File: src/rtl/fetch_controller.sv
// Instruction fetch sequencer: drives a 1-cycle registered instruction memory and presents words to decode.
// Zero-bubble branch redirect; a decode stall re-issues the held address so data stays stable until accepted.
module fetch_controller #(
  parameter int ADDR_WIDTH  = 10,
  parameter int INSTR_WIDTH = 12,
  parameter int RESET_PC    = 0
) (
  input  logic                   clk,
  input  logic                   reset_fetch,
  input  logic                   start,
  input  logic                   halt_req,
  input  logic                   branch_valid,
  input  logic [ADDR_WIDTH-1:0]  branch_target,
  output logic [ADDR_WIDTH-1:0]  instruction_addr_pc,
  input  logic [INSTR_WIDTH-1:0] mem_instruction,
  output logic                   instr_valid,
  input  logic                   instr_ready,
  output logic [INSTR_WIDTH-1:0] instr_data,
  output logic [ADDR_WIDTH-1:0]  instr_pc,
  output logic                   fetch_busy,
  output logic [15:0]            fetch_count,
  output logic                   pc_wrapped
);

  localparam logic [1:0] IDLE = 2'd0;
  localparam logic [1:0] RUN  = 2'd1;
  localparam logic [1:0] HALT = 2'd2;

  localparam logic [ADDR_WIDTH-1:0] PC_RST = ADDR_WIDTH'(RESET_PC);
  localparam logic [ADDR_WIDTH-1:0] PC_TOP = '1;
  localparam logic [ADDR_WIDTH-1:0] PC_ONE = ADDR_WIDTH'(1);

  logic [1:0]            state;
  logic [ADDR_WIDTH-1:0] pc_fetch;
  logic [ADDR_WIDTH-1:0] pc_pending;
  logic                  pending_valid;

  logic                  running;
  logic                  stall;
  logic                  transfer;
  logic [ADDR_WIDTH-1:0] addr;
  logic [ADDR_WIDTH-1:0] addr_inc;

  assign running = (state == RUN);
  assign stall   = pending_valid & ~instr_ready;

  // Branch beats stall: a redirected stream drops the held word.
  always_comb begin
    addr = pc_fetch;
    if (running) begin
      if (branch_valid) begin
        addr = branch_target;
      end else if (stall) begin
        addr = pc_pending;
      end
    end
  end

  assign addr_inc            = addr + PC_ONE;
  assign instruction_addr_pc = addr;
  assign instr_valid         = running & pending_valid & ~branch_valid;
  assign transfer            = instr_valid & instr_ready;
  assign instr_data          = mem_instruction;
  assign instr_pc            = pc_pending;
  assign fetch_busy          = running;

  always_ff @(posedge clk) begin
    if (reset_fetch) begin
      state         <= IDLE;
      pc_fetch      <= PC_RST;
      pc_pending    <= PC_RST;
      pending_valid <= 1'b0;
      fetch_count   <= 16'd0;
      pc_wrapped    <= 1'b0;
    end else begin
      if (transfer && (fetch_count != 16'hFFFF)) begin
        fetch_count <= fetch_count + 16'd1;
      end
      case (state)
        RUN: begin
          if (halt_req) begin
            // Resume point is whatever would have been fetched this cycle.
            state         <= HALT;
            pending_valid <= 1'b0;
            pc_fetch      <= addr;
          end else begin
            pc_pending    <= addr;
            pending_valid <= 1'b1;
            pc_fetch      <= addr_inc;
            if (addr == PC_TOP) begin
              pc_wrapped <= 1'b1;
            end
          end
        end
        default: begin
          // Outside RUN addr is pc_fetch, so start issues the resume point directly.
          if (start) begin
            state         <= RUN;
            pc_pending    <= pc_fetch;
            pending_valid <= 1'b1;
            pc_fetch      <= addr_inc;
            if (pc_fetch == PC_TOP) begin
              pc_wrapped <= 1'b1;
            end
          end
        end
      endcase
    end
  end

endmodule

File: config.mk
export PLATFORM = ihp-sg13g2
export DESIGN_NAME = fetch_controller
export DESIGN_NICKNAME = d
export VERILOG_FILES = /design/src/rtl/fetch_controller.sv
export SDC_FILE = /design/constraint.sdc
export NUM_CORES = 1
export LEC_CHECK = 0
export BUFFER_PORTS_ARGS = -buffer_cell sg13g2_buf_4
export CORE_AREA = 20 20 129 132
export DETAILED_ROUTE_END_ITERATION = 6
export DIE_AREA = 0 0 149 152
export PLACE_DENSITY = 0.73
export SLEW_MARGIN = 10
export SYNTH_ARGS = -nofsm -noshare
export SYNTH_HDL_FRONTEND = slang
export SYNTH_SLANG_ARGS = --single-unit
File: constraint.sdc
create_clock -name clk -period 1.25 [get_ports clk]
set_input_delay 0.0625 -clock clk [delete_from_list [all_inputs] [get_ports clk]]
set_output_delay 0.0625 -clock clk [all_outputs]
set_load 0.02 [all_outputs]
# Yosys cells after proc, flatten, opt, wreduce, memory -nomap -nowiden

Cells that the tools add are included.

Multiplexer cells: 20
$add $sub $neg: 2
Reduce and logical (&&, ||, !) cells: 6
Equal/unequal tests: 7
Bitwise logic cells: 6

Operators by type and width:

| cell                                                   | count |
|---|---|
| two-way mux 10 bit                                     | 9 |
| == test 10 bit (second input constant)                 | 2 |
| adder 16 x 1 -> 16 bit (second input constant)         | 1 |
| inequality test 16 bit (second input constant)         | 1 |
| adder 10 x 1 -> 10 bit (second input constant)         | 1 |
| two-way mux 1 bit                                      | 8 |
| two-way mux 2 bit                                      | 3 |
| bitwise AND 1 bit                                      | 4 |
| inequality test 2 bit (second input constant)          | 2 |
| AND reduction 2 bit                                    | 2 |
| AND reduction 4 bit                                    | 1 |
| nonzero test 2 bit                                     | 2 |
| == test 2 x 1 -> 1 bit (second input constant)         | 1 |
| inequality test 2 x 1 -> 1 bit (second input constant) | 1 |
| NOT 1 bit                                              | 2 |
| logical AND 1 bit                                      | 1 |

Word-level logic and storage cells: 47
Input bits: 28
Register bits after elaboration: 40
Output and inout bits: 51

# Longest topological paths before layout

Gate-level depths: netlist of the first run.

Word-level depth: 9
Mapped depth: 10
Gate-level depth less buffers: 8

# Worst setup path after synthesis of the first run

OpenSTA, ideal clock, no wires.

Kind: reg2reg
From: register pending_valid
To: register pc_fetch[6]
Arrival: 1.219 ns
Clock period less this slack: 1.336 ns
Stages on the path, launching flop included: 8
Data required time: 1.133 ns
Path buffers: 1
Library setup time: 0.117 ns
Setup slack: -0.086 ns
Cell sequence: dfrbpq_1 -> nor2b_1 -> o21ai_1 -> buf_2 -> o21ai_1 -> a21oi_1 -> nor4_1 -> a21o_1

Word-level cells in the longest chain between the ends: 7
Elaborated cells on any way between the ends: 8
Those cells by class: add/sub (1); mux (6); bitwise (1)

RTL lines:

| what                                  | line   | source |
|---|---|---|
| start, declared                       | 36     | `logic pending_valid;` |
| start signal, assigned                | 72     | `pending_valid <= 1'b0;` |
| start signal, assigned                | 84     | `pending_valid <= 1'b0;` |
| start signal, assigned                | 88     | `pending_valid <= 1'b1;` |
| bitwise AND 1 bit (*)                 | 45     | `assign stall = pending_valid & ~instr_ready;` |
| two-way mux 10 bit (*)                | 53     | `end else if (stall) begin` |
| two-way mux 10 bit (*)                | 51     | `if (branch_valid) begin` |
| two-way mux 10 bit (*)                | 50     | `if (running) begin` |
| net instruction_addr_pc[5]            | 14     | `output logic [ADDR_WIDTH-1:0] instruction_addr_pc,` |
| adder 10 x 1 -> 10 bit (*)            | 59     | `assign addr_inc = addr + PC_ONE;` |
| two-way mux 10 bit (on tied branches) | 97, 81 |  |
| two-way mux 10 bit (*)                | 79     | `case (state)` |
| end signal, assigned                  | 85     | `pc_fetch <= addr;` |
| end signal, assigned                  | 89     | `pc_fetch <= addr_inc;` |
| end signal, assigned                  | 101    | `pc_fetch <= addr_inc;` |
| end, declared                         | 34     | `logic [ADDR_WIDTH-1:0] pc_fetch;` |

Mark *: on every way through the listed nets, which the timed path passes. The rest lies on a longest branch. The select of a mux whose other input is x is not followed.
A chain may end at the register's enable or synchronous reset.

# Final worst setup path of the first run

From: register state[1]
To: output port instruction_addr_pc[7]

Word-level cells in the longest chain between the ends: 2

RTL lines:

| what                   | line | source |
|---|---|---|
| start, declared        | 33   | `logic [1:0] state;` |
| start signal, assigned | 69   | `state <= IDLE;` |
| start signal, assigned | 83   | `state <= HALT;` |
| start signal, assigned | 98   | `state <= RUN;` |
| == test 2 x 1 -> 1 bit | 44   | `assign running = (state == RUN);` |
| two-way mux 10 bit     | 50   |  |
| end, declared          | 14   |  |

Every way passes these cells.

==> results of run 1 <==
[power by group through the flow]
stage	clock network (mW)	logic [mW]	registers, mW
finish	0.557	0.552	1.82
global route	0.621	0.590	1.82
CTS	0.576	0.463	1.81
detailed placement	0	0.424	1.84
global placement	0	0.422	1.84
floorplan	0	0.260	1.84
[area by class of cell]
| class | count | area [µm²] |
|---|---|---|
| Clock buffer | 9 | 130.6 |
| Multi-Input combinational cell | 251 | 2446 |
| Fill cell | 635 | 4879 |
| Timing Repair Buffer | 150 | 1698 |
| Tie cell | 40 | 290.3 |
| Inverter | 11 | 74.39 |
| Sequential cell | 40 | 1963 |
[logic make-up (layout without fill, tap and decap cells)]
kind of cell	count (synthesis)	count (layout)	synth area share, %
AND/OR/NAND/NOR	161	161	29.25
AO/OA/AOI/OAI	73	73	15.23
flip-flops	40	40	42.52
buffers and inverters	37	170	7.323
XOR/XNOR	15	15	4.725
multiplexers	2	2	0.7874
other	1	40	0.1575
[registers in the layout, summed over array words and instances, names as in the netlist]
name	count
fetch_count	16
pc_fetch	10
pc_wrapped	1
state	2
pending_valid	1
instr_pc	10
[synth_stat cells (2+ instances only)]
cell	number
nand2b_1	8
and2_1	17
nand2_1	50
nand3_1	11
buf_4	2
and4_1	3
and3_1	2
buf_1	19
a21o_1	3
or2_1	3
xor2_1	10
inv_1	9
xnor2_1	5
buf_2	3
a21oi_1	34
a22oi_1	4
nor3_1	8
dfrbpq_1	40
nor2b_1	4
a21oi_2	2
nor2_1	41
o21ai_1	28
nand4_1	10
a221oi_1	2
mux2_1	2
[through the flow]
| stage | hold WS (ns) | utilization (%) | setup TNS [ns] | cells |
|---|---|---|---|---|
| 2_1_floorplan | 0.1341 | - | -0.1653 | 368 |
| 3_3_place_gp | 0.1251 | 51.00 | 0 | 448 |
| 3_5_place_dp | 0.1251 | 51.00 | -0.02641 | 448 |
| 4_1_cts | 0.01803 | 54.05 | -0.04366 | 476 |
| 5_1_grt | 0.003044 | 57.51 | -2.408 | 501 |
| 6_report | 0.02059 | 57.51 | -0.5016 | 501 |
[worst paths after layout]
path / to / slack, ns / cells after the start / startpoint
worst min-delay path: state[0]$_SDFFE_PP0P_ / 0.02 / 2 / halt_req
worst min register to register: pc_wrapped$_SDFFE_PP0P_ / 0.30 / 2 / pc_wrapped$_SDFFE_PP0P_
worst max register to register: pc_fetch[2]$_SDFFE_PP0P_ / -0.05 / 9 / pending_valid$_SDFFE_PP0P_
worst max-delay path: instruction_addr_pc[7] / -0.06 / 8 / state[1]$_SDFFE_PP0P_
[routing by layer]
layer	GRT usage (%)	vias to the layer above	wire length (µm)
Metal1	-	1432	-
Metal2	16.53	1257	5875
Metal3	9.667	158	4605
Metal4	0.09956	0	863
Metal5	0	-	0
[timing repair]
action,4_1_cts,5_1_grt
gates resized for setup,15,49
pin swaps,5,38
setup buffers,18,26
hold buffers,1,0
endpoints found under the setup margin,13,39
endpoints found under the hold margin,3,0
==> impl_metrics.ini, run 1 <==
[critical_path]
crit_family = buffers and inverters
critPathBufInv = 5
crit_path_end_kind = primary output
worstPathCellList = nand2b_2 > inv_8 > o21ai_1 > buf_8 > buf_16 > o21ai_1 > buf_2 > buf_8
worst_path_max_delay_cell = dfrbpq_1
crit_path_max_incr_delay_ns = 0.19
cp_max_fo = 8
arrival_ns = 1.24
crit_type = flop to primary output
required_ns = 1.19
start_kind = flop

[power_and_ir_drop]
combPwrFrac_pct = 18.9
power.switching_mw = 0.6077
intPower_mw = 2.317
power.density_mw_per_mm2 = 443.0
p_seq_share_pct = 62.1
leakage_nw = 348.7
clkPwrFrac_pct = 19.0
p_sw_share_pct = 20.77
power_mw = 2.925
ir_worst_vdd_v = 0.01461

[finish]
final_cell_mix = 64 x buf_1, 55 x buf_4, 43 x nand2_1, 40 x tiehi, 38 x dfrbpq_1
nets = 531
syn_to_final_growth_pct = 43.27
diodes = 0
layout-drive-gt1-share_pct = 26.75
final_common_cell = buf_1
final_area_mm2 = 0.006603

[yosys]
synthTopCellsByArea = dfrbpq_1 43%, nand2_1 7.9%, a21oi_1 6.7%, nor2_1 6.5%, o21ai_1 5.5%
ys_seq_area_share_pct = 42.52
syn-cell-area_mm2 = 0.004609
synth_top_area_cell = dfrbpq_1
ys_ff_latch = 40
synth_top_area_share_pct = 42.52
yosys_warnings = 1
synth_cells = 329
syn_avg_cell_area_um2 = 14.01
synthFlopType = dfrbpq_1
ys_types = 34

[drt]
finalWirelength_mm = 11.34
vias = 2847
wl_per_cell_um = 22.64
ant_nets = 0
dr.pass1.iters = 5
drt-vias-per-instance = 5.683
route.detailed.drc = 0
drt_iter0_markers = 212

[die]
initial_utilization_pct = 40.14
die_area_mm2 = 0.02265
pin_count = 79
num_rows = 28
core_area_mm2 = 0.01148
tapCellCount = 0
die_w_um = 149
die_y_um = 152

[hold_path]
hold_path_class = primary input to flop

[sta]
drv_slew = 0
drv_fanout = 0
skew_ns = 0.01170
hold_viol_final = 0
maxClockFrequency_mhz = 766.1
finalWorstSetupSlack_ns = -0.05526
slew_headroom_pct = 90.15
rsz0062_at_grt = true
period_needed_ns = 1.305
worst-slew-pin-transition_ns = 0.2470
period_share_pct = 104.4
finalSetupViolations = 16

[global_routing]
grt_max_degree = 9
grtUsageTotal_pct = 6.393
grt-ovfl-total = 0
antenna_found_initial = 0
grt_pass1_vias = 2716
grt_pass1_wl_mm = 16.39

[place]
hpwl_mm = 8.204
placed_cell_area_mm2 = 0.005855
gp_congestion = 0.5102
pre_cts_slack_ns = -0.01208
io_buffers = 54

[clocking]
clock_sinks = 40
cts_buffer_depth = 2
cts_tree = done
htreeDepth = 3
numCtsBuffers = 9
root_buffer = buf_4
clkTransAtPathRegs_ns = 0.04
clock_latency_ns = 0.24

[status]
outcome = finished, violations left
violations = negative setup slack

[flow_run]
max_cap_viol_count = 0
(Power assumes the default switching activity.)
==> inputs of run 2 (changes only) <==
RECOVER_POWER = 50   (was unset)
==> run 2 against run 1 <==
The flow still finishes with violations (negative setup slack). Combinational power shrank 2%. Worst hold slack lost 0.00073 ns. Sequential power is essentially flat. Clock skew is essentially flat. Core utilization shrank 0.96 points. Global-route usage is the same. Register-to-register slack is essentially flat. Count of clock-buffer cells in the layout is the same. Clock power is essentially flat. Die area is the same. Non-clock buffer count is the same. Final cell count is the same. Critical endpoint is now pc_fetch[8]$_SDFFE_PP0P_. Highest routed layer unchanged.
==> impl_metrics.ini, run 2 (synthesis gave the netlist of run 1 again) <==
[critical_path]
worstPathCellList = nor2b_2 > buf_1 > a221oi_1 > a21oi_2 > buf_2 > buf_1 > o21ai_1 > a21oi_1 > o21ai_1
worst_path_max_delay_cell = dfrbpq_2
start_kind = flop
crit_path_end_kind = flop
required_ns = 1.35
arrival_ns = 1.40
crit_path_max_incr_delay_ns = 0.19
crit_type = flop to flop
cp_max_fo = 6
crit_family = compound AO/OA/AOI/OAI gates
critPathBufInv = 3

[power_and_ir_drop]
leakage_nw = 351.4
ir_worst_vdd_v = 0.006264
power.density_mw_per_mm2 = 449.1
power_mw = 2.915

[global_routing]
grt_pass1_wl_mm = 16.39
antenna_found_initial = 0
grt_pass1_vias = 2716
grt-ovfl-total = 0
grtUsageTotal_pct = 6.393
grt_max_degree = 9

[finish]
utilization_pct = 56.54
largest_register_ffs = 16
final_common_cell = buf_1
top_register = fetch_count
fin_cells = 501
layout-drive-gt1-share_pct = 23.55
diodes = 0
final_area_mm2 = 0.006492
nets = 531
final_cell_mix = 79 x buf_1, 43 x nand2_1, 40 x buf_4, 40 x tiehi, 39 x dfrbpq_1
syn_to_final_growth_pct = 40.87

[clocking]
cts_buffer_depth = 2
htreeDepth = 3
clock_sinks = 40
clock_latency_ns = 0.24
numCtsBuffers = 9
root_buffer = buf_4
clkTransAtPathRegs_ns = 0.04
cts_tree = done

[drt]
drt-vias-per-instance = 5.657
route.detailed.drc = 0
drt_iter0_markers = 191
finalWirelength_mm = 11.33
wl_per_cell_um = 22.62
vias = 2834
dr.pass1.iters = 4
ant_nets = 0

[place]
io_buffers = 54
dp.cells = 448
placed_cell_area_mm2 = 0.005855
gp_congestion = 0.5102
pre_cts_slack_ns = -0.01208
hpwl_mm = 8.204

[sta]
finalSetupViolations = 16
skew_ns = 0.01169
slew_headroom_pct = 90.16
hold_viol_final = 0
finalWorstSetupSlack_ns = -0.05208
period_needed_ns = 1.302
drv_fanout = 0
drv_slew = 0
worst-slew-pin-transition_ns = 0.2467
rsz0062_at_grt = true
period_share_pct = 104.2
maxClockFrequency_mhz = 768.0

[die]
die_y_um = 152
die_area_mm2 = 0.02265
pin_count = 79
num_rows = 28
die_w_um = 149
tapCellCount = 0
core_area_mm2 = 0.01148
initial_utilization_pct = 40.14

[flow_run]
max_cap_viol_count = 0

[hold_path]
hold_path_class = primary input to flop

[status]
violations = negative setup slack
outcome = finished, violations left
-- run 2: cell count changes in the layout (fill, tap and decap cells not counted) --
cell,change
dfrbpq_2,-1
buf_1,+15
buf_4,-15
dfrbpq_1,+1
-- run 2: metal layers --
metal   part of all wire (%)  GRT usage [%]  up-vias  wire length (µm)
Metal3                    41          9.667      151              4612
Metal5                     0              0        -                 0
Metal2                    52          16.53     1250              5889
Metal4                   7.3        0.09956        0               829
Metal1                     -              -     1433                 -
-- run 2: power breakdown --
part | internal (mW) | switching [mW]
Sequential | 1.79 | 0.0266
Combinational | 0.256 | 0.286
Clock | 0.264 | 0.293
-- run 2: worst reg2reg max path, delay by kind of cell (launching register included) --
family,cells,stage delay [ns]
buffers and inverters,3,0.28
and+or+nand+nor,1,0.09
DFF,1,0.19
AOI/OAI and AO/OA,5,0.62
-- run 2: cell type report --
type	count	area, µm²
repair buffers	150	1589
tie cells	40	290.3
fillers	647	4990
inverters	11	74.39
multi-input cells	251	2446
flip-flops and latches	40	1961
clock buffers	9	130.6
-- run 2: final timing paths --
path	startpoint	to	slack (ns)	depth (start not counted)
setup / recovery	pending_valid$_SDFFE_PP0P_	pc_fetch[8]$_SDFFE_PP0P_	-0.05	9
hold / removal	halt_req	state[0]$_SDFFE_PP0P_	0.02	2
hold reg to reg	pc_wrapped$_SDFFE_PP0P_	pc_wrapped$_SDFFE_PP0P_	0.30	2
setup reg to reg	pending_valid$_SDFFE_PP0P_	pc_fetch[8]$_SDFFE_PP0P_	-0.05	9
-- run 2: timing repair --
item / in CTS / in global routing
endpoints found under the setup margin: 13 / 39
hold buffers: 1 / 0
pin swaps: 5 / 38
hold endpoints to repair: 3 / 0
gates resized for setup: 15 / 49
setup buffers: 18 / 26
-- run 2: per-stage QoR --
step | setup TNS, ns | hold WS, ns
detailed placement | -0.02641 | 0.1251
global route | -2.433 | 0.003194
floorplan | -0.1653 | 0.1341
global placement | 0 | 0.1251
finish | -0.4957 | 0.01986
CTS | -0.04366 | 0.01803
==> inputs of run 3 (changes only) <==
CORE_AREA = 18 18 127 130   (was 20 20 129 132)
DIE_AREA = 0 0 145 148   (was 0 0 149 152)
==> run 3 against run 2 <==
The run still ends with negative setup slack unresolved. Combinational power down 3%. Register-to-register slack better by 0.02 ns. Global-route usage up 0.29 points. Clock power down 0.7%. Clock skew down 0.0027 ns. Worst hold slack better by 0.0014 ns. Flip-flop and latch count unchanged. Final area down 1.1%. Total power down 0.79%. Count of clock-buffer cells in the layout unchanged. Non-clock buffer count down 14. Sequential share of layout area up 0.32 points.
==> impl_metrics.ini, run 3 (synthesis gave the netlist of run 1 again) <==
[status]
outcome = finished, violations left
violations = negative setup slack

[drt]
route.detailed.drc = 0
drt-metal2-wl_mm = 5.876
drt-vias-per-instance = 5.554
highest_layer = Metal5
route.metal3.wl_mm = 4.306
wl_per_cell_um = 22.26
dr.pass1.iters = 4
finalWirelength_mm = 10.84
drt_iter0_markers = 191
vias = 2705
ant_nets = 0
dr_wl_metal4_um = 647

[finish]
largest_register_ffs = 16
nets = 517
layout-drive-gt1-share_pct = 23.82
top_register = fetch_count
fill_cells = 696
final_area_mm2 = 0.006423
final_common_cell = buf_1
diodes = 0
final_cell_mix = 61 x buf_1, 53 x buf_4, 44 x nand2_1, 40 x tiehi, 39 x dfrbpq_1
syn_to_final_growth_pct = 39.37

[die]
initial_utilization_pct = 38.75
pin_count = 79
die_w_um = 145
tapCellCount = 0
die_y_um = 148
num_rows = 29
core_area_mm2 = 0.01189
die_area_mm2 = 0.02146

[clocking]
htreeDepth = 3
clock_latency_ns = 0.23
numCtsBuffers = 9
root_buffer = buf_4
cts_buffer_depth = 2
cts_tree = done
clkTransAtPathRegs_ns = 0.04
clock_sinks = 40

[sta]
rsz0062_at_grt = true
setup_tns_ns = -0.09040
worst-slew-pin-transition_ns = 0.2019
maxClockFrequency_mhz = 780.8
drv_slew = 0
period_share_pct = 102.5
drv_fanout = 0
finalSetupViolations = 6
period_needed_ns = 1.281
finalWorstSetupSlack_ns = -0.03067
skew_ns = 0.008973
hold_viol_final = 0
slew_headroom_pct = 91.95

[place]
gp_congestion = 0.5133
hpwl_mm = 8.246
io_buffers = 54
placed_cell_area_mm2 = 0.005922

[global_routing]
grtUsageTotal_pct = 6.685
grt_max_degree = 9
grt_pass1_vias = 2602
grt_pass1_wl_mm = 16.14
antenna_found_initial = 0
grt-ovfl-total = 0

[flow_run]
max_cap_viol_count = 0

[critical_path]
worst_path_max_delay_cell = dfrbpq_1
worstPathCellList = nand2b_2 > inv_8 > o21ai_1 > buf_8 > buf_16 > o21ai_1 > buf_2 > buf_2 > xnor2_1 > nor2_1 > nor3_1
crit_type = flop to flop
crit_path_max_incr_delay_ns = 0.18
crit_path_end_kind = flop
cp_max_fo = 7
start_kind = flop
required_ns = 1.34
arrival_ns = 1.37

[power_and_ir_drop]
power.density_mw_per_mm2 = 450.3
leakage_nw = 379.6
ir_worst_vdd_v = 0.005952

[hold_path]
hold_path_class = primary input to flop
run 3: cell types whose count changed in the layout (fill, tap and decap cells not counted), moves of 2 or more:
cell	previous run	this run
buf_1	79	61
buf_4	40	53
buf_2	27	19
nor2_1	33	36
nor2_2	9	6
nor3_1	5	7
nor3_2	3	1
run 3: power breakdown:
group	switching, mW	internal (mW)
combinational	0.277	0.247
sequential	0.0265	1.79
clock	0.289	0.264
run 3: cell type report:
cell class              instances  area, µm²  area share (%)
multi-input cells             251       2415           37.60
flip-flops and latches         40       1961           30.54
repair buffers                136       1551           24.15
tie cells                      40      290.3           4.520
clock buffers                   9      130.6           2.034
inverters                      11      74.39           1.158
run 3: worst max-delay path: cells and delay by family (launching register included):
kind	cells	cell delay [ns]
AO/OA/AOI/OAI	2	0.19
XOR/XNOR	1	0.08
buffers and inverters	5	0.41
flip-flops	1	0.18
AND/OR/NAND/NOR	3	0.28
run 3: worst paths after layout:
kind / startpoint / to / slack, ns / cells past startpoint
max reg2reg: state[1]$_SDFFE_PP0P_ / pc_fetch[5]$_SDFFE_PP0P_ / -0.03 / 11
min reg2reg: pc_wrapped$_SDFFE_PP0P_ / pc_wrapped$_SDFFE_PP0P_ / 0.30 / 2
min: halt_req / state[0]$_SDFFE_PP0P_ / 0.02 / 2
max: state[1]$_SDFFE_PP0P_ / pc_fetch[5]$_SDFFE_PP0P_ / -0.03 / 11
run 3: what timing repair did:
action,4_1_cts,5_1_grt
resized for setup,13,37
pin swaps,9,22
setup buffers,11,15
hold endpoints to repair,3,0
hold buffers,1,0
setup endpoints to repair,14,41
run 3: metal layers:
layer   up-vias  GRT usage (%)
Metal1     1404              -
Metal3      106          9.598
Metal5        -              0
Metal2     1193          18.29
Metal4        2        0.08803
run 3: per-stage QoR:
| step | power (mW) | std cells | setup slack, ns | hold slack [ns] | utilization, % |
|---|---|---|---|---|---|
| floorplan | 2.100 | 368 | -0.06726 | 0.1341 | - |
| finish | 2.892 | 487 | -0.03067 | 0.02131 | 54.01 |
| detailed placement | 2.277 | 451 | -0.01197 | 0.1251 | 49.80 |
| global placement | 2.271 | 451 | 0.01460 | 0.1251 | 49.80 |
| global route | 3.004 | 487 | -0.1277 | -0.0001649 | 54.01 |
| CTS | 2.857 | 472 | -0.03061 | 0.006281 | 52.18 |
